<file path="src/rtl/pong_pkg.sv">
// Shared definitions for the Pong match controller: FSM state encoding,
// collision-detector bounce codes and score/counter widths.
package pong_pkg;

  typedef enum logic [2:0] {
    IDLE  = 3'd0,
    SERVE = 3'd1,
    PLAY  = 3'd2,
    POINT = 3'd3,
    OVER  = 3'd4
  } state_t;

  localparam logic [1:0] BOUNCE_NONE   = 2'b00;
  localparam logic [1:0] BOUNCE_PADDLE = 2'b01;
  localparam logic [1:0] BOUNCE_WALL   = 2'b10;
  localparam logic [1:0] BOUNCE_GOAL   = 2'b11;

  localparam int SCORE_W = 4;
  localparam int CNT_W   = 8;

endpackage

</file>
<file path="src/rtl/pong_match_controller_if.sv">
// Event/status bundle between the match controller and its environment
// (collision detector, VGA timing, renderer, ball FSM). Adds pause when PONG_PAUSE_EN is defined.
interface pong_match_controller_if;

  logic                        frame_tick;
  logic                        start;
  logic [1:0]                  bounce;
  logic                        goal_right;
`ifdef PONG_PAUSE_EN
  logic                        pause;
`endif
  logic                        ball_enable;
  logic                        ball_recentre;
  logic                        serve_dir;
  logic [pong_pkg::SCORE_W-1:0] score_player_1;
  logic [pong_pkg::SCORE_W-1:0] score_player_2;
  logic                        game_over;
  logic                        winner;
  logic [2:0]                  state_dbg;

`ifdef PONG_PAUSE_EN
  modport master (
    output frame_tick, start, bounce, goal_right, pause,
    input  ball_enable, ball_recentre, serve_dir, score_player_1,
           score_player_2, game_over, winner, state_dbg
  );
  modport slave (
    input  frame_tick, start, bounce, goal_right, pause,
    output ball_enable, ball_recentre, serve_dir, score_player_1,
           score_player_2, game_over, winner, state_dbg
  );
`else
  modport master (
    output frame_tick, start, bounce, goal_right,
    input  ball_enable, ball_recentre, serve_dir, score_player_1,
           score_player_2, game_over, winner, state_dbg
  );
  modport slave (
    input  frame_tick, start, bounce, goal_right,
    output ball_enable, ball_recentre, serve_dir, score_player_1,
           score_player_2, game_over, winner, state_dbg
  );
`endif

endinterface

</file>
<file path="src/rtl/pong_frame_counter.sv">
// Loadable down-counter of frame ticks; load wins over tick, and the count
// holds at zero rather than wrapping.
module pong_frame_counter #(
  parameter int CNT_W = 8
) (
  input  logic             clock,
  input  logic             reset,
  input  logic             load,
  input  logic [CNT_W-1:0] load_val,
  input  logic             tick_en,
  output logic [CNT_W-1:0] count,
  output logic             zero
);

  logic [CNT_W-1:0] cnt_q;

  always_ff @(posedge clock or posedge reset) begin
    if (reset) begin
      cnt_q <= '0;
    end else if (load) begin
      cnt_q <= load_val;
    end else if (tick_en && (cnt_q != '0)) begin
      cnt_q <= cnt_q - 1'b1;
    end
  end

  assign count = cnt_q;
  assign zero  = (cnt_q == '0);

endmodule

</file>
<file path="src/rtl/pong_match_controller.sv">
// Pong match sequencer: IDLE -> SERVE -> PLAY -> POINT -> (SERVE | OVER).
// Owns the scores; all outputs registered. Optional pause input under PONG_PAUSE_EN.
module pong_match_controller
  import pong_pkg::*;
#(
  parameter int WIN_SCORE    = 9,
  parameter int SERVE_FRAMES = 60,
  parameter int POINT_FRAMES = 30
) (
  input  logic                    clock,
  input  logic                    reset,
  pong_match_controller_if.slave  bus
);

  localparam logic [SCORE_W-1:0] WIN_S   = SCORE_W'(WIN_SCORE);
  localparam logic [CNT_W-1:0]   SERVE_C = CNT_W'(SERVE_FRAMES);
  localparam logic [CNT_W-1:0]   POINT_C = CNT_W'(POINT_FRAMES);

  function automatic logic [SCORE_W-1:0] sat_inc(input logic [SCORE_W-1:0] s);
    return (s == {SCORE_W{1'b1}}) ? s : s + 1'b1;
  endfunction

  state_t             state_q, state_n;
  logic               start_q;
  logic [1:0]         bounce_q;
  logic [SCORE_W-1:0] score1_q, score1_n, score2_q, score2_n;
  logic               serve_dir_q, serve_dir_n;
  logic               game_over_q, game_over_n;
  logic               winner_q, winner_n;
  logic               ball_enable_q, ball_enable_n;
  logic               recentre_q, recentre_n;

  logic               cnt_load;
  logic [CNT_W-1:0]   cnt_load_val;
  logic [CNT_W-1:0]   cnt_count;
  logic               cnt_zero;
  logic               cnt_tick;

  logic               pause_act;
  logic               start_edge;
  logic               goal_edge;
  logic               tick_run;
  logic               expire;

`ifdef PONG_PAUSE_EN
  assign pause_act = bus.pause &&
                     ((state_q == SERVE) || (state_q == PLAY) || (state_q == POINT));
`else
  assign pause_act = 1'b0;
`endif

  // Edge detectors track their inputs every cycle, regardless of state or pause.
  assign start_edge = bus.start && !start_q;
  assign goal_edge  = (bus.bounce == BOUNCE_GOAL) && (bounce_q != BOUNCE_GOAL) && !pause_act;
  assign tick_run   = bus.frame_tick && !pause_act;
  assign cnt_tick   = tick_run && ((state_q == SERVE) || (state_q == POINT));
  assign expire     = cnt_tick && (cnt_zero || (cnt_count == CNT_W'(1)));

  pong_frame_counter #(.CNT_W(CNT_W)) u_frame_counter (
    .clock    (clock),
    .reset    (reset),
    .load     (cnt_load),
    .load_val (cnt_load_val),
    .tick_en  (cnt_tick),
    .count    (cnt_count),
    .zero     (cnt_zero)
  );

  always_comb begin
    state_n      = state_q;
    score1_n     = score1_q;
    score2_n     = score2_q;
    serve_dir_n  = serve_dir_q;
    game_over_n  = game_over_q;
    winner_n     = winner_q;
    recentre_n   = 1'b0;
    cnt_load     = 1'b0;
    cnt_load_val = '0;

    unique case (state_q)
      IDLE: begin
        score1_n    = '0;
        score2_n    = '0;
        game_over_n = 1'b0;
        winner_n    = 1'b0;
        if (start_edge) begin
          state_n      = SERVE;
          recentre_n   = 1'b1;
          cnt_load     = 1'b1;
          cnt_load_val = SERVE_C;
        end
      end
      SERVE: begin
        if (expire) state_n = PLAY;
      end
      PLAY: begin
        // A goal preempts any coincident frame tick; the counter is reloaded.
        if (goal_edge) begin
          if (bus.goal_right) score1_n = sat_inc(score1_q);
          else                score2_n = sat_inc(score2_q);
          serve_dir_n  = bus.goal_right;
          state_n      = POINT;
          cnt_load     = 1'b1;
          cnt_load_val = POINT_C;
        end
      end
      POINT: begin
        if (expire) begin
          if ((score1_q >= WIN_S) || (score2_q >= WIN_S)) begin
            state_n     = OVER;
            game_over_n = 1'b1;
            winner_n    = (score2_q >= WIN_S);
          end else begin
            state_n      = SERVE;
            recentre_n   = 1'b1;
            cnt_load     = 1'b1;
            cnt_load_val = SERVE_C;
          end
        end
      end
      OVER: begin
        if (start_edge) begin
          state_n     = IDLE;
          score1_n    = '0;
          score2_n    = '0;
          game_over_n = 1'b0;
          winner_n    = 1'b0;
        end
      end
      default: state_n = IDLE;
    endcase

    ball_enable_n = (state_n == PLAY) && !pause_act;
  end

  always_ff @(posedge clock or posedge reset) begin
    if (reset) begin
      state_q       <= IDLE;
      start_q       <= 1'b0;
      bounce_q      <= BOUNCE_NONE;
      score1_q      <= '0;
      score2_q      <= '0;
      serve_dir_q   <= 1'b0;
      game_over_q   <= 1'b0;
      winner_q      <= 1'b0;
      ball_enable_q <= 1'b0;
      recentre_q    <= 1'b0;
    end else begin
      state_q       <= state_n;
      start_q       <= bus.start;
      bounce_q      <= bus.bounce;
      score1_q      <= score1_n;
      score2_q      <= score2_n;
      serve_dir_q   <= serve_dir_n;
      game_over_q   <= game_over_n;
      winner_q      <= winner_n;
      ball_enable_q <= ball_enable_n;
      recentre_q    <= recentre_n;
    end
  end

  assign bus.ball_enable    = ball_enable_q;
  assign bus.ball_recentre  = recentre_q;
  assign bus.serve_dir      = serve_dir_q;
  assign bus.score_player_1 = score1_q;
  assign bus.score_player_2 = score2_q;
  assign bus.game_over      = game_over_q;
  assign bus.winner         = winner_q;
  assign bus.state_dbg      = state_q;

endmodule
</file>
<file path="src/flat_wrapper.sv">
// flat-port wrapper written by rule: the top's interface ports become plain ports
module pong_match_controller_flat import pong_pkg::*;
#(
  parameter int WIN_SCORE    = 9,
  parameter int SERVE_FRAMES = 60,
  parameter int POINT_FRAMES = 30
)
  (clock, reset, bus_frame_tick, bus_start, bus_bounce, bus_goal_right, bus_ball_enable, bus_ball_recentre, bus_serve_dir, bus_score_player_1, bus_score_player_2, bus_game_over, bus_winner, bus_state_dbg);
  pong_match_controller_if bus_i ();
  input  logic clock;
  input  logic reset;
  input wire logic [$bits(bus_i.frame_tick)-1:0] bus_frame_tick;
  input wire logic [$bits(bus_i.start)-1:0] bus_start;
  input wire logic [$bits(bus_i.bounce)-1:0] bus_bounce;
  input wire logic [$bits(bus_i.goal_right)-1:0] bus_goal_right;
  output wire logic [$bits(bus_i.ball_enable)-1:0] bus_ball_enable;
  output wire logic [$bits(bus_i.ball_recentre)-1:0] bus_ball_recentre;
  output wire logic [$bits(bus_i.serve_dir)-1:0] bus_serve_dir;
  output wire logic [$bits(bus_i.score_player_1)-1:0] bus_score_player_1;
  output wire logic [$bits(bus_i.score_player_2)-1:0] bus_score_player_2;
  output wire logic [$bits(bus_i.game_over)-1:0] bus_game_over;
  output wire logic [$bits(bus_i.winner)-1:0] bus_winner;
  output wire logic [$bits(bus_i.state_dbg)-1:0] bus_state_dbg;
  assign bus_i.frame_tick = bus_frame_tick;
  assign bus_i.start = bus_start;
  assign bus_i.bounce = bus_bounce;
  assign bus_i.goal_right = bus_goal_right;
  assign bus_ball_enable = bus_i.ball_enable;
  assign bus_ball_recentre = bus_i.ball_recentre;
  assign bus_serve_dir = bus_i.serve_dir;
  assign bus_score_player_1 = bus_i.score_player_1;
  assign bus_score_player_2 = bus_i.score_player_2;
  assign bus_game_over = bus_i.game_over;
  assign bus_winner = bus_i.winner;
  assign bus_state_dbg = bus_i.state_dbg;
  pong_match_controller #(.WIN_SCORE(WIN_SCORE), .SERVE_FRAMES(SERVE_FRAMES), .POINT_FRAMES(POINT_FRAMES)) u_core (.clock(clock), .reset(reset), .bus(bus_i));
endmodule
</file>
<file path="config.mk">
export PLATFORM = ihp-sg13g2
export DESIGN_NAME = pong_match_controller_flat
export DESIGN_NICKNAME = d
export VERILOG_FILES = /design/src/rtl/pong_pkg.sv /design/src/rtl/pong_match_controller_if.sv /design/src/rtl/pong_frame_counter.sv /design/src/rtl/pong_match_controller.sv /design/src/flat_wrapper.sv
export SDC_FILE = /design/constraint.sdc
export NUM_CORES = 1
export LEC_CHECK = 0
export BUFFER_PORTS_ARGS = -buffer_cell sg13g2_buf_2
export CAP_MARGIN = 20
export CORE_MARGIN = 20
export CORE_UTILIZATION = 56
export DETAILED_ROUTE_END_ITERATION = 10
export PLACE_DENSITY = 0.8
export SLEW_MARGIN = 20
export SYNTH_ARGS = -nofsm -noshare
export SYNTH_HDL_FRONTEND = slang
export SYNTH_HIERARCHICAL = 1
export SYNTH_SLANG_ARGS = --single-unit
</file>
<file path="constraint.sdc">
create_clock -name clock -period 2.25 [get_ports clock]
set_clock_uncertainty 0.15 [all_clocks]
set_input_delay 0.5625 -clock clock [delete_from_list [all_inputs] [get_ports clock]]
set_output_delay 0.5625 -clock clock [all_outputs]
set_load 0.1 [all_outputs]
</file>
Word level (Yosys, flattened, before mapping) --
Index checks and enable logic that the tools add are counted.
Word-level totals: latch bits 0, word-level logic and storage cells 89, memories 0, bits in read-only memories 0, flip-flop bits (word level) 27, memory bits (writable) 0, input port bits 7
Operators by class: bitwise logic cells 0, mux-type cells 36, multipliers 0, eq/ne operators 18, add/sub/neg operators 3, shifts and indexed selects 0, divide/modulo/power cells 0, reduce and logical (&&, ||, !) cells 19, magnitude comparators 2
Operators with widths (number):
- two-way mux 4 bit | 7
- two-way mux 8 bit | 3
- one-hot mux 4 bit (3 select lines) | 2
- one-hot mux 8 bit (3 select lines) | 1
- two-way mux 3 bit | 6
- one-hot mux 3 bit (5 select lines) | 1
- two-way mux 6 bit | 2
- != test 2 bit, second input constant | 6
- AND reduction 5 bit | 2
- == test 3 x 2 -> 1 bit, second input constant | 3
- two-way mux 1 bit | 9
- one-hot mux 1 bit (3 select lines) | 3
- adder 4 x 1 -> 4 bit, second input constant | 2
- == test 4 bit, second input constant | 2
- == test 8 x 1 -> 1 bit, second input constant | 1
- >= comparator 4 bit, second input constant | 2
- zero test 8 bit | 1
- nonzero test 8 bit | 1
- subtractor 8 x 1 -> 8 bit, second input constant | 1
- != test 2 x 1 -> 1 bit, second input constant | 3
- nonzero test 3 bit | 2
- logical AND 1 bit | 5
- two-way mux 5 bit | 1
- AND reduction 4 bit | 1
- 9 further kinds | 11

Depth between registers and ports, before layout --
Gate-level depths: netlist of run 1.
depth in word-level cells 7, gate-level depth with buffers 9

Hierarchy --
Netlist of run 1, hierarchy kept.
By module, submodules not included:
- pong_match_controller | area each 1823.4 um^2, cells each 112, times used 1
- pong_frame_counter | area each 841.7 um^2, cells each 57, times used 1

Worst setup path after synthesis of run 1 --
Ideal clock, no wire load.
kind reg2reg, from register u_core.state_q[0], in the netlist u_core/bus.state_dbg[0], to register u_core.u_frame_counter.cnt_q[6], in the netlist u_core/u_frame_counter/count[6], stages on the path, launching flop included 8, data arrival time 1.584 ns, clock period less this slack 1.862 ns, library setup time 0.128 ns, setup slack 0.388 ns, required time 1.972 ns, path through dfrbpq_1 > nor2b_1 > and2_1 > nand2_1 > o21ai_1 > buf_1 > a21oi_1 > a22oi_1
On the way: cells in the longest elaborated chain, start to end 7, elaborated cells on any way between the ends 13, classes of those cells eq/ne (3); mux (4); reduce/logical (6)
RTL lines:
- start, declared | RTL line pong_match_controller.sv:23 | state_t state_q, state_n;
- start signal, assigned | RTL line pong_match_controller.sv:149 | state_q <= state_n;
- == test 3 x 1 -> 1 bit or == test 3 x 2 -> 1 bit (tied branches) | RTL line pong_match_controller.sv:56, pong_match_controller.sv:80
- logical OR 1 bit | RTL line pong_match_controller.sv:56 | assign cnt_tick = tick_run && ((state_q == SERVE) || (state_q == POINT));
- logical AND 1 bit | RTL line pong_match_controller.sv:56
- logical AND 1 bit | RTL line pong_match_controller.sv:57 | assign expire = cnt_tick && (cnt_zero || (cnt_count == CNT_W'(1)));
- two-way mux 1 bit | RTL line pong_match_controller.sv:108 | if (expire) begin
- one-hot mux 1 bit (3 select lines) (*) | RTL line pong_match_controller.sv:80 | unique case (state_q)
- net u_core.cnt_load | RTL line pong_match_controller.sv:33 | logic cnt_load;
- two-way mux 8 bit or nonzero test 2 bit (tied branches)
- end signal, assigned | RTL line pong_frame_counter.sv:21 | cnt_q <= load_val;
- end signal, assigned | RTL line pong_frame_counter.sv:23 | cnt_q <= cnt_q - 1'b1;
- end, declared | RTL line pong_frame_counter.sv:15 | logic [CNT_W-1:0] cnt_q;
The timed path passes the listed nets; every way through them passes the cells marked *. A chain may end at the register's enable or synchronous reset.

Worst setup path after layout of run 1 --
from register u_core.u_frame_counter.cnt_q[1], in the netlist u_core/u_frame_counter/count[1], to register u_core.u_frame_counter.cnt_q[2], in the netlist u_core/u_frame_counter/count[2]
On the way: cells in the longest elaborated chain, start to end 6, elaborated cells on any way between the ends 14, classes of those cells add/sub (1); eq/ne (1); mux (6); reduce/logical (6)
RTL lines:
- zero test 8 bit (*) | RTL line pong_frame_counter.sv:28 | assign zero = (cnt_q == '0);
- net u_core.cnt_zero | RTL line pong_match_controller.sv:36 | logic cnt_zero;
- logical OR 1 bit (*) | RTL line pong_match_controller.sv:57
- logical AND 1 bit (*) | RTL line pong_match_controller.sv:57
- two-way mux 1 bit (*) | RTL line pong_match_controller.sv:108
- one-hot mux 1 bit (3 select lines) (*) | RTL line pong_match_controller.sv:80
- net u_core.cnt_load | RTL line pong_match_controller.sv:33
- two-way mux 8 bit or nonzero test 2 bit (tied branches)
The timed path passes the listed nets; every way through them passes the cells marked *. The select of a mux whose other input is x is not followed.

==> results.tsv, run 1 <==
stage	metric	value	unit
synth	Mapped Area	0.00267	mm²
placement	Post-Place Setup Slack	266	ps
layout	share of layout cells above drive strength 1	18.6	%
clocking	Hold-fix buffers, CTS	0	
synth	Synth cell types	29	
critical_path	WP data arrival	1970	ps
critical_path	CP Class	flip-flop to flip-flop	
synth	cell accounting for the most synthesized area	dfrbpq_1	
pwr	static leakage	103	nW
synth	Synth top area share	49.6	%
timing	Worst Tran Pin Value	330	ps
clocking	clock network latency to the later pin of the worst-skew pair	210	ps
grt	global-route wire length before repair	7730	µm
timing	minimum clock period	2040	ps
layout	Syn-to-layout area delta	10.6	%
detailed_routing	Post-route DRC	0	
grt	vias in the first global route	1331	
timing	fin. max-slew vios	0	
floorplan	CORE AREA	0.00441	mm²
grt	initial antenna violation count	0	
critical_path	Startpoint Class	flip-flop	
synth	Primary FF master, synth	dfrbpq_1	
synth	largest cells by area after synthesis	dfrbpq_1 50%, o21ai_1 7.1%, a21oi_1 4.1%	
detailed_routing	Initial DRC Count	61	
placement	Port Buf Inserts	22	
detailed_routing	Routed Antenna Nets	0	
layout	fillers	234	
run	max_cap viols	0	
synth	Mapped Cells	169	
clocking	CTS HTree Levels	2	
floorplan	DIE AREA	0.0119	mm²
floorplan	Site Rows	17	
floorplan	Die Ht	109	µm
timing	final hold vios	0	
critical_path	Worst Path Max Fanout	8	
synth	Yosys warning count	5	
layout	ant diodes	0	
outcome	status	finished clean	
min_path	type of the worst min-delay path	flip-flop to flip-flop	
timing	unrepaired setup endpoints after global routing	false	
clocking	Clock Sinks	27	
floorplan	Die X	109	µm
synth	syn avg cell area	15.8	µm²
grt	total grt overflow	0	
floorplan	Starting Density	60.4	%
detailed_routing	Routed WL per cell	23.1	µm
timing	final setup vio count	0	
timing	max-fanout violation count	0	
detailed_routing	routed length on Metal3	2170	µm
layout	post-layout util	66.8	%
placement	hpwl dp	3640	µm
clocking	Clock Tree Root	buf_2	
critical_path	Worst setup startpoint	u_core/u_frame_counter/count[1]$_DFFE_PP0P_	
detailed_routing	Metal2 Wirelength	2370	µm
timing	Final Cycle Share	90.6	%
pwr	pwr dens	509	mW/mm²
clocking	Setup Fix Bufs, Post-CTS	0	
grt	All-Layer GR Usage	5.72	%
pwr	IR drop worst, VDD	0.00518	V
grt	largest net degree at the start of global routing	9	
timing	final setup TNS	0	ps
detailed_routing	Via Count	1330	
critical_path	Crit. End Element	flip-flop	
timing	Slew HR	86.9	%
detailed_routing	via/cell ratio	6.52	
min_path	hold path startpoint	u_core/bus.serve_dir$_DFFE_PP0P_	
clocking	clk slew on worst S/H paths	80	ps
timing	final worst slack	211	ps
synth	sequential share of the synthesized area	49.6	%
critical_path	worst r2r src	u_core/u_frame_counter/count[1]$_DFFE_PP0P_	
floorplan	io pins	23	
clocking	post-CTS sizing	0	
layout	count of nets after finishing	212	
clocking	CTS tree	done	
timing	fmax	490	MHz
clocking	Clock Path Buffers	2	
critical_path	worst endpoint required time	2190	ps
clocking	total CTS buffers	5	
detailed_routing	DR pass1 iterations	4	
detailed_routing	Metal4 WL	158	µm
floorplan	n_taps	0	
placement	routability cong.	0.512	
synth	synthesized flop and latch total	27	
detailed_routing	Post-Route WL	4700	µm
## critical path, stage by stage (launching register included)
cell,delay (ps)
dfrbpq_1,250
nor4_2,230
nand2_1,200
nor2_1,100
o21ai_1,200
o21ai_1,310
buf_1,180
buf_1,160
inv_1,60
a22oi_1,90
## registers in the layout, indices dropped and copies added (netlist names)
name	count
u_core/bounce_q	2
u_core/bus.ball_enable	1
u_core/bus.ball_recentre	1
u_core/bus.game_over	1
u_core/bus.score_player_1	4
u_core/bus.score_player_2	4
u_core/bus.serve_dir	1
u_core/bus.state_dbg	3
u_core/bus.winner	1
u_core/start_q	1
u_core/u_frame_counter/count	8
## worst paths after layout
path	to	slack, ps	cells past startpoint
max	u_core/u_frame_counter/count[2]$_DFFE_PP0P_	210	9
min	u_core/bus.serve_dir$_DFFE_PP0P_	160	2
max reg2reg	u_core/u_frame_counter/count[2]$_DFFE_PP0P_	210	9
min reg2reg	u_core/bus.serve_dir$_DFFE_PP0P_	160	2
max in group asynchronous	u_core/bus.ball_recentre$_DFF_PP0_	1050	4
min in group asynchronous	u_core/bounce_q[1]$_DFF_PP0_	520	2
## layout make-up
class	count	area (µm²)	area share, %
Tie cell	3	21.8	0.739
Inverter	19	103	3.51
Clock inverter	1	5.44	0.185
Clock buffer	5	45.4	1.54
Multi-Input combinational cell	119	1190	40.3
Timing Repair Buffer	30	261	8.87
Sequential cell	27	1320	44.9
## metrics by stage
stage	hold WS, ps	instance area, µm²	power (W)	std cells
after floorplan	146	2680	0.00127	171
after global placement	126	2900	0.00135	198
after detailed placement	138	2900	0.00137	198
after CTS	156	2950	0.00150	204
after global routing	181	2950	0.00157	204
final	159	2950	0.00150	204
## layer usage
metal | track usage [%] | part of all wire, % | up-vias
Metal4 | 0 | 3.4 | 0
Metal2 | 14.1 | 50 | 613
Metal5 | 0 | 0 | -
Metal1 | - | - | 677
Metal3 | 9.34 | 46 | 40
## cells in the final DEF (no fill, tap or decap), types with 8 or more instances in the layout
master,count
buf_2,29
dfrbpq_1,27
o21ai_1,21
inv_1,20
nand2_1,12
a21oi_1,12
nand2b_1,9
nand3_1,9
a22oi_1,9
nand3b_1,8
## power by group
group / switching (W) / total, W / internal [W]
sequential: 0.0000829 / 0.000879 / 0.000796
clock: 0.0000953 / 0.000141 / 0.0000461
combinational: 0.000319 / 0.000479 / 0.000160
total: 0.000497 / 0.00150 / 0.00100
## synth_stat cells, types with 2 or more instances
master	number
nor2b_1	6
nor4_2	2
a22oi_1	9
nand4_1	6
dfrbpq_1	27
inv_1	19
nor3_1	2
nand3_1	9
and2_1	5
o21ai_1	21
nor2_1	5
or3_1	3
nand2_1	12
a21oi_2	2
nand2b_1	9
a21oi_1	12
nand3b_1	8
## logic make-up (layout without fill, tap and decap cells)
logic type	Yosys count	after routing	share of synthesized area [%]
AND/OR/NAND/NOR	73	73	27.3
AO/OA/AOI/OAI	45	45	16.5
other	1	3	0.272
flip-flops	27	27	49.6
buffers and inverters	22	55	5.58
multiplexers	1	1	0.681
No activity file was read; power rests on OpenSTA's default activity.
==> run 2: changes to the inputs <==
BUFFER_PORTS_ARGS = -buffer_cell sg13g2_buf_4   (was -buffer_cell sg13g2_buf_2)
GPL_TIMING_DRIVEN = 0   (was default)
==> run 2 against run 1 <==
  * Power up 3.3%
  * Cell area rose by 5.4%
  * Register-to-register slack is essentially flat
  * Highest routed layer unchanged
  * Combinational power rose by 10%
  * Via count increased by 0.23%
==> results.tsv, run 2 (synthesis gave the netlist of run 1 again) <==
stage	metric	value	unit	change
layout	count of nets after finishing	214		+0.94%
layout	most frequent cells in the layout	27 x dfrbpq_1, 23 x buf_4, 21 x o21ai_1		
clocking	total CTS buffers	5		unchanged
detailed_routing	Post-Route WL	5050	µm	+7.3%
detailed_routing	Via Count	1333		+0.23%
pwr	pwr dens	499	mW/mm²	-2.0%
clocking	CTS tree	done		
pwr	cell-internal power	0.00104	W	+3.4%
placement	Post-Place Setup Slack	71.7	ps	-194 ps
pwr	Seq pwr share	56.6	%	-2.0 points
grt	largest net degree at the start of global routing	9		unchanged
clocking	clk slew on worst S/H paths	70	ps	about the same
detailed_routing	DR pass1 iterations	4		unchanged
floorplan	io pins	23		unchanged
timing	fin. max-slew vios	0		unchanged
placement	hpwl dp	3880	µm	+6.7%
outcome	status	finished clean		
grt	All-Layer GR Usage	6.14	%	+0.42 points
floorplan	CORE AREA	0.00441	mm²	unchanged
timing	fmax	488	MHz	-0.54%
floorplan	Starting Density	60.4	%	unchanged
placement	routability cong.	0.511		-0.21%
critical_path	Crit. End Element	flip-flop		
critical_path	Worst Path Max Fanout	8		unchanged
timing	minimum clock period	2050	ps	+11.1 ps
pwr	sw power	0.000512	W	+3.0%
layout	post-layout util	70.4	%	+3.6 points
detailed_routing	Post-route DRC	0		unchanged
clocking	Setup Fix Bufs, Post-CTS	0		unchanged
timing	max-fanout violation count	0		unchanged
timing	Final Cycle Share	91.1	%	+0.49 points
grt	global-route wire length before repair	8340	µm	+7.9%
floorplan	Die X	109	µm	unchanged
min_path	type of the worst min-delay path	flip-flop to flip-flop		
clocking	CTS HTree Levels	2		unchanged
detailed_routing	Routed Antenna Nets	0		unchanged
pwr	clock power share	9.3	%	about the same
grt	initial antenna violation count	0		unchanged
timing	final worst slack	200	ps	-11.1 ps
floorplan	Site Rows	17		unchanged
timing	Worst Tran Pin Value	254	ps	-75.3 ps
layout	share of layout cells above drive strength 1	18.9	%	+0.30 points
floorplan	DIE AREA	0.0119	mm²	unchanged
pwr	static leakage	100	nW	-2.8%
detailed_routing	via/cell ratio	6.47		-0.75%
timing	Worst Hold Margin	167	ps	+7.45 ps
layout	ant diodes	0		unchanged
timing	final setup vio count	0		unchanged
clocking	Clock Path Buffers	2		unchanged
layout	max reg flops	8		unchanged
layout	commonest non-fill, non-tap cell in the layout	dfrbpq_1		
critical_path	worst endpoint required time	2180	ps	about the same
detailed_routing	Initial DRC Count	81		+33%
clocking	Clock Tree Root	buf_2		
timing	final hold vios	0		unchanged
critical_path	Startpoint Class	flip-flop		
floorplan	Die Ht	109	µm	unchanged
clocking	Clock Sinks	27		unchanged
clocking	clock network latency to the later pin of the worst-skew pair	210	ps	about the same
run	max_cap viols	0		unchanged
grt	total grt overflow	0		unchanged
timing	final setup TNS	0	ps	unchanged
pwr	Net Sw Frac	33.0	%	-0.093 points
timing	unrepaired setup endpoints after global routing	false		
critical_path	CP Class	flip-flop to flip-flop		
floorplan	n_taps	0		unchanged
timing	Slew HR	89.9	%	+3.0 points
placement	Port Buf Inserts	22		unchanged
pwr	Logic pwr share	34.0	%	+2.0 points
placement	Inst Count DP	200		+1.0%
layout	Cell Count, Final, Fillers Out	206		+0.98%
layout	Syn-to-layout area delta	16.5	%	
pwr	IR drop worst, VDD	0.00385	V	-26%
grt	vias in the first global route	1331		unchanged
critical_path	WP data arrival	1980	ps	about the same
detailed_routing	Routed WL per cell	24.5	µm	+6.3%
## run 2: changes by cell type in the layout (fill, tap and decap cells not counted), sizes merged
cell  delta
buf      +2
## run 2: stage by stage
stage	power, W	cell area (µm²)
after global placement	0.00137	3000
after floorplan	0.00127	2680
after global routing	0.00162	3100
final	0.00155	3100
after detailed placement	0.00141	3050
after CTS	0.00155	3100
## run 2: routing by layer
metal	vias up	global-route usage, %	routed length [µm]	part of all wire [%]
Metal1	682	-	-	-
Metal2	630	16.1	2760	55
Metal3	21	9.31	2220	44
Metal4	0	0	65	1.3
Metal5	-	0	0	0
## run 2: worst max-delay path: stages, from the launching register on
cell and delay, ps:
dfrbpq_1 260, nor4_2 260, nand2_2 140, nor2_1 80, o21ai_1 80, buf_4 100, o21ai_1 200, buf_1 210
buf_1 140, buf_1 170, nor2b_1 70, a22oi_1 70
## run 2: cell type report
| cell class | instances | area (µm²) |
|---|---|---|
| tie cells | 3 | 21.8 |
| clock buffers | 5 | 45.4 |
| clock inverters | 1 | 5.44 |
| flip-flops and latches | 27 | 1320 |
| repair buffers | 29 | 370 |
| inverters | 19 | 103 |
| plain buffers | 3 | 45.4 |
| fillers | 206 | 1310 |
| multi-input cells | 119 | 1190 |
## run 2: power groups by stage
| stage | clock network (W) | logic [W] | registers, W |
|---|---|---|---|
| 3_5_place_dp | 0 | 0.000520 | 0.000890 |
| 4_1_cts | 0.000146 | 0.000524 | 0.000876 |
| 2_1_floorplan | 0 | 0.000265 | 0.00100 |
| 5_1_grt | 0.000165 | 0.000568 | 0.000887 |
| 3_3_place_gp | 0 | 0.000485 | 0.000887 |
| 6_report | 0.000144 | 0.000527 | 0.000877 |
## run 2: repair_timing
item / 4_1_cts / 5_1_grt
resized for setup: 0 / 1
hold buffers: 0 / 0
setup endpoints to repair: 0 / 3
## run 2: final timing paths
| check | cells past startpoint | endpoint | from | slack [ps] |
|---|---|---|---|---|
| max | 11 | u_core/u_frame_counter/count[2]$_DFFE_PP0P_ | u_core/u_frame_counter/count[1]$_DFFE_PP0P_ | 200 |
| min | 2 | u_core/bus.game_over$_DFFE_PP0P_ | u_core/bus.game_over$_DFFE_PP0P_ | 170 |
| max reg2reg | 11 | u_core/u_frame_counter/count[2]$_DFFE_PP0P_ | u_core/u_frame_counter/count[1]$_DFFE_PP0P_ | 200 |
| min reg2reg | 2 | u_core/bus.game_over$_DFFE_PP0P_ | u_core/bus.game_over$_DFFE_PP0P_ | 170 |
| max in group asynchronous | 4 | u_core/bounce_q[0]$_DFF_PP0_ | reset | 1060 |
| min in group asynchronous | 3 | u_core/bus.score_player_2[1]$_DFFE_PP0P_ | reset | 560 |
==> run 3: changes to the inputs <==
ABC_AREA = 1   (was default)
CORE_UTILIZATION = 57   (was 56)
PLACE_DENSITY = 0.81   (was 0.8)
==> run 3 against run 2 <==
  * Register-to-register slack better by 20 ps
  * Synthesized cell count is 30% higher
  * Synthesized area is 7.4% higher
  * Critical path depth is 5 higher
  * Largest power group unchanged
  * Highest routed layer unchanged
==> results.tsv, run 3 <==
stage	metric	value	unit	change
synth	most frequent cells after synthesis	66 x nand2_1, 30 x inv_1, 27 x dfrbpq_1		
timing	Slew HR	90.6	%	+0.77 points
grt	grt Metal4 use	0	%	unchanged
detailed_routing	DR pass1 iterations	4		unchanged
synth	most numerous cell in the Yosys netlist	nand2_1		
detailed_routing	routed length on Metal3	2200	µm	-0.99%
timing	Worst Hold Margin	144	ps	-22.3 ps
grt	Metal2 Track Usage GR	14.2	%	-1.9 points
synth	Mapped Area	0.00286	mm²	+7.4%
layout	count of nets after finishing	266		+24%
detailed_routing	via/cell ratio	5.38		-17%
synth	sequential share of the synthesized area	46.2	%	-3.4 points
synth	cell accounting for the most synthesized area	dfrbpq_1		
layout	ant diodes	0		unchanged
layout	commonest non-fill, non-tap cell in the layout	nand2_1		
clocking	Clock Sinks	27		unchanged
critical_path	worst endpoint required time	2190	ps	about the same
synth	Primary FF master, synth	dfrbpq_1		
detailed_routing	Post-route DRC	0		unchanged
timing	fin. max-slew vios	0		unchanged
grt	GR Util Metal3	8.89	%	-0.42 points
critical_path	r2r setup slk	220	ps	+20 ps
critical_path	worst r2r src	u_core/u_frame_counter/count[0]$_DFFE_PP0P_		
clocking	CTS HTree Levels	2		unchanged
clocking	total CTS buffers	5		unchanged
timing	max-fanout violation count	0		unchanged
synth	Mapped Cells	220		+30%
timing	final setup TNS	0	ps	unchanged
placement	Port Buf Inserts	22		unchanged
floorplan	DIE AREA	0.0123	mm²	+3.4%
floorplan	Site Rows	18		+1
min_path	Worst Hold Depth	2		unchanged
layout	max reg flops	8		unchanged
pwr	pwr dens	490	mW/mm²	-1.9%
timing	unrepaired setup endpoints after global routing	false		
placement	routability cong.	0.496		-3.0%
timing	final setup vio count	0		unchanged
grt	initial antenna violation count	0		unchanged
timing	fmax	493	MHz	+0.99%
clocking	CTS tree	done		
synth	syn avg cell area	13.0	µm²	-18%
pwr	clock power share	11.4	%	+2.1 points
min_path	type of the worst min-delay path	flip-flop to flip-flop		
timing	minimum clock period	2030	ps	-20.2 ps
grt	largest net degree at the start of global routing	9		unchanged
floorplan	io pins	23		unchanged
critical_path	Worst Path Max Fanout	8		unchanged
detailed_routing	Post-Route WL	4700	µm	-6.9%
pwr	Seq pwr share	52.9	%	-3.7 points
min_path	Hold EP	u_core/bus.winner$_DFFE_PP0P_		
grt	global-route wire length before repair	7660	µm	-8.1%
synth	largest cells by area after synthesis	dfrbpq_1 46%, nand2_1 17%, nand3_1 6.7%		
critical_path	depth of the most critical reg-to-reg path	16		+5
critical_path	Startpoint Class	flip-flop		
layout	most frequent cells in the layout	66 x nand2_1, 31 x inv_1, 27 x buf_4, 27 x dfrbpq_1		
synth	Yosys warning count	5		unchanged
critical_path	worst flop-to-flop path endpoint	u_core/u_frame_counter/count[2]$_DFFE_PP0P_		
floorplan	Die Ht	111	µm	+1.7%
detailed_routing	Routed WL per cell	18.2	µm	-26%
floorplan	n_taps	0		unchanged
critical_path	CP Class	flip-flop to flip-flop		
critical_path	WP data arrival	1970	ps	about the same
synth	Synth top area share	46.2	%	-3.4 points
grt	GRT Max-Usage Layer	Metal2		
floorplan	CORE AREA	0.00480	mm²	+8.8%
grt	total grt overflow	0		unchanged
layout	Syn-to-layout area delta	16.4	%	about the same
clocking	Clock Tree Root	buf_4		
pwr	static leakage	102	nW	+2.0%
detailed_routing	Routed Antenna Nets	0		unchanged
clocking	Hold-fix buffers, CTS	0		unchanged
clocking	clk slew on worst S/H paths	50	ps	-20 ps
floorplan	Starting Density	59.6	%	-0.83 points
run	max_cap viols	0		unchanged
timing	final hold vios	0		unchanged
pwr	Net Sw Frac	34.0	%	+0.96 points
clocking	Clock Path Buffers	2		unchanged
critical_path	Crit. End Element	flip-flop		
clocking	clock network latency to the later pin of the worst-skew pair	200	ps	about the same
detailed_routing	Via Count	1388		+4.1%
detailed_routing	Initial DRC Count	42		-48%
pwr	sw power	0.000555	W	+8.4%
outcome	status	finished clean		
synth	Synth cell types	22		-24%
pwr	cell-internal power	0.00108	W	+3.8%
timing	Worst Tran Pin Value	235	ps	-19.4 ps
pwr	Logic pwr share	35.7	%	+1.7 points
detailed_routing	Metal2 Wirelength	2400	µm	-13%
layout	share of layout cells above drive strength 1	15.5	%	-3.4 points
pwr	IR drop worst, VDD	0.00385	V	+0.16%
detailed_routing	Metal4 WL	100	µm	+54%
synth	synthesized flop and latch total	27		unchanged
grt	vias in the first global route	1367		+2.7%
min_path	hold path startpoint	u_core/bus.winner$_DFFE_PP0P_		
floorplan	Die X	111	µm	+1.7%
placement	hpwl dp	3640	µm	-6.2%
grt	All-Layer GR Usage	5.60	%	-0.54 points
timing	Final Cycle Share	90.2	%	-0.90 points
[run 3: cell types whose count changed after synthesis, moves of 9 or more]
| cell | previous run | this run |
|---|---|---|
| nor2_1 | 5 | 21 |
| inv_1 | 19 | 30 |
| a22oi_1 | 9 | 0 |
| nand3_1 | 9 | 21 |
| o21ai_1 | 21 | 11 |
| nand2_1 | 12 | 66 |
[run 3: power groups by stage]
stage | Clock [W] | Sequential [W] | Combinational [W]
finish | 0.000185 | 0.000863 | 0.000582
global route | 0.000206 | 0.000873 | 0.000641
CTS | 0.000190 | 0.000863 | 0.000579
detailed placement | 0 | 0.000871 | 0.000574
global placement | 0 | 0.000870 | 0.000562
floorplan | 0 | 0.000990 | 0.000317
[run 3: how the worst max path moves through the flow]
stage	from	end	slack, ps
after global placement	u_core/u_frame_counter/count[0]$_DFFE_PP0P_	u_core/u_frame_counter/count[2]$_DFFE_PP0P_	280
after global routing	u_core/u_frame_counter/count[0]$_DFFE_PP0P_	u_core/u_frame_counter/count[2]$_DFFE_PP0P_	30
after CTS	u_core/u_frame_counter/count[0]$_DFFE_PP0P_	u_core/u_frame_counter/count[2]$_DFFE_PP0P_	200
after detailed placement	u_core/u_frame_counter/count[0]$_DFFE_PP0P_	u_core/u_frame_counter/count[2]$_DFFE_PP0P_	230
final	u_core/u_frame_counter/count[0]$_DFFE_PP0P_	u_core/u_frame_counter/count[2]$_DFFE_PP0P_	220
after floorplan	u_core/bus.state_dbg[1]$_DFF_PP0_	u_core/u_frame_counter/count[2]$_DFFE_PP0P_	470
[run 3: final cells by class]
type / count / area [µm²]
multi-input combinational: 157 / 1320
inverter: 33 / 192
buffer: 2 / 14.5
clock buffer: 5 / 72.6
tie: 3 / 21.8
sequential: 27 / 1320
timing repair buffer: 30 / 377
fill: 276 / 1470
clock inverter: 1 / 5.44
[run 3: layer usage]
layer,vias to the layer above,share of wire [%]
Metal2,586,51
Metal4,0,2.1
Metal3,21,47
Metal1,781,-
Metal5,-,0
[run 3: timing repair]
| item | in CTS | in global routing |
|---|---|---|
| hold endpoints to repair | 0 | 0 |
| setup buffers | 0 | 2 |
| setup endpoints to repair | 0 | 1 |
| resized for setup | 0 | 0 |
[run 3: worst max-delay path: stages (launching register included)]
cell	delay, ps
dfrbpq_1	240
nor2_2	90
nand3_1	150
nor3_2	140
nand3_1	130
inv_1	50
nand2b_1	70
nand2_1	80
inv_1	80
nand2_1	70
nand2_1	90
inv_1	110
buf_1	110
buf_1	150
o21ai_1	120
nand2_1	70
nand2_1	40
[run 3: per-stage QoR]
| stage | utilization, % | cells | instance area [µm²] | setup WS (ps) | power (W) |
|---|---|---|---|---|---|
| floorplan | - | 222 | 2880 | 471 | 0.00131 |
| global placement | 66.6 | 244 | 3200 | 275 | 0.00143 |
| detailed placement | 67.5 | 250 | 3240 | 230 | 0.00145 |
| CTS | 69.1 | 256 | 3320 | 195 | 0.00163 |
| global route | 69.4 | 258 | 3330 | 28.0 | 0.00172 |
| finish | 69.4 | 258 | 3330 | 220 | 0.00163 |
[run 3: cell families after synthesis]
| group | count (synthesis) | synth area share, % |
|---|---|---|
| xor gates and xnor gates | 3 | 1.52 |
| DFF | 27 | 46.2 |
| AOI/OAI and AO/OA | 19 | 6.21 |
| buffers and inverters | 35 | 7.23 |
| other | 1 | 0.254 |
| and+or+nand+nor | 135 | 38.6 |
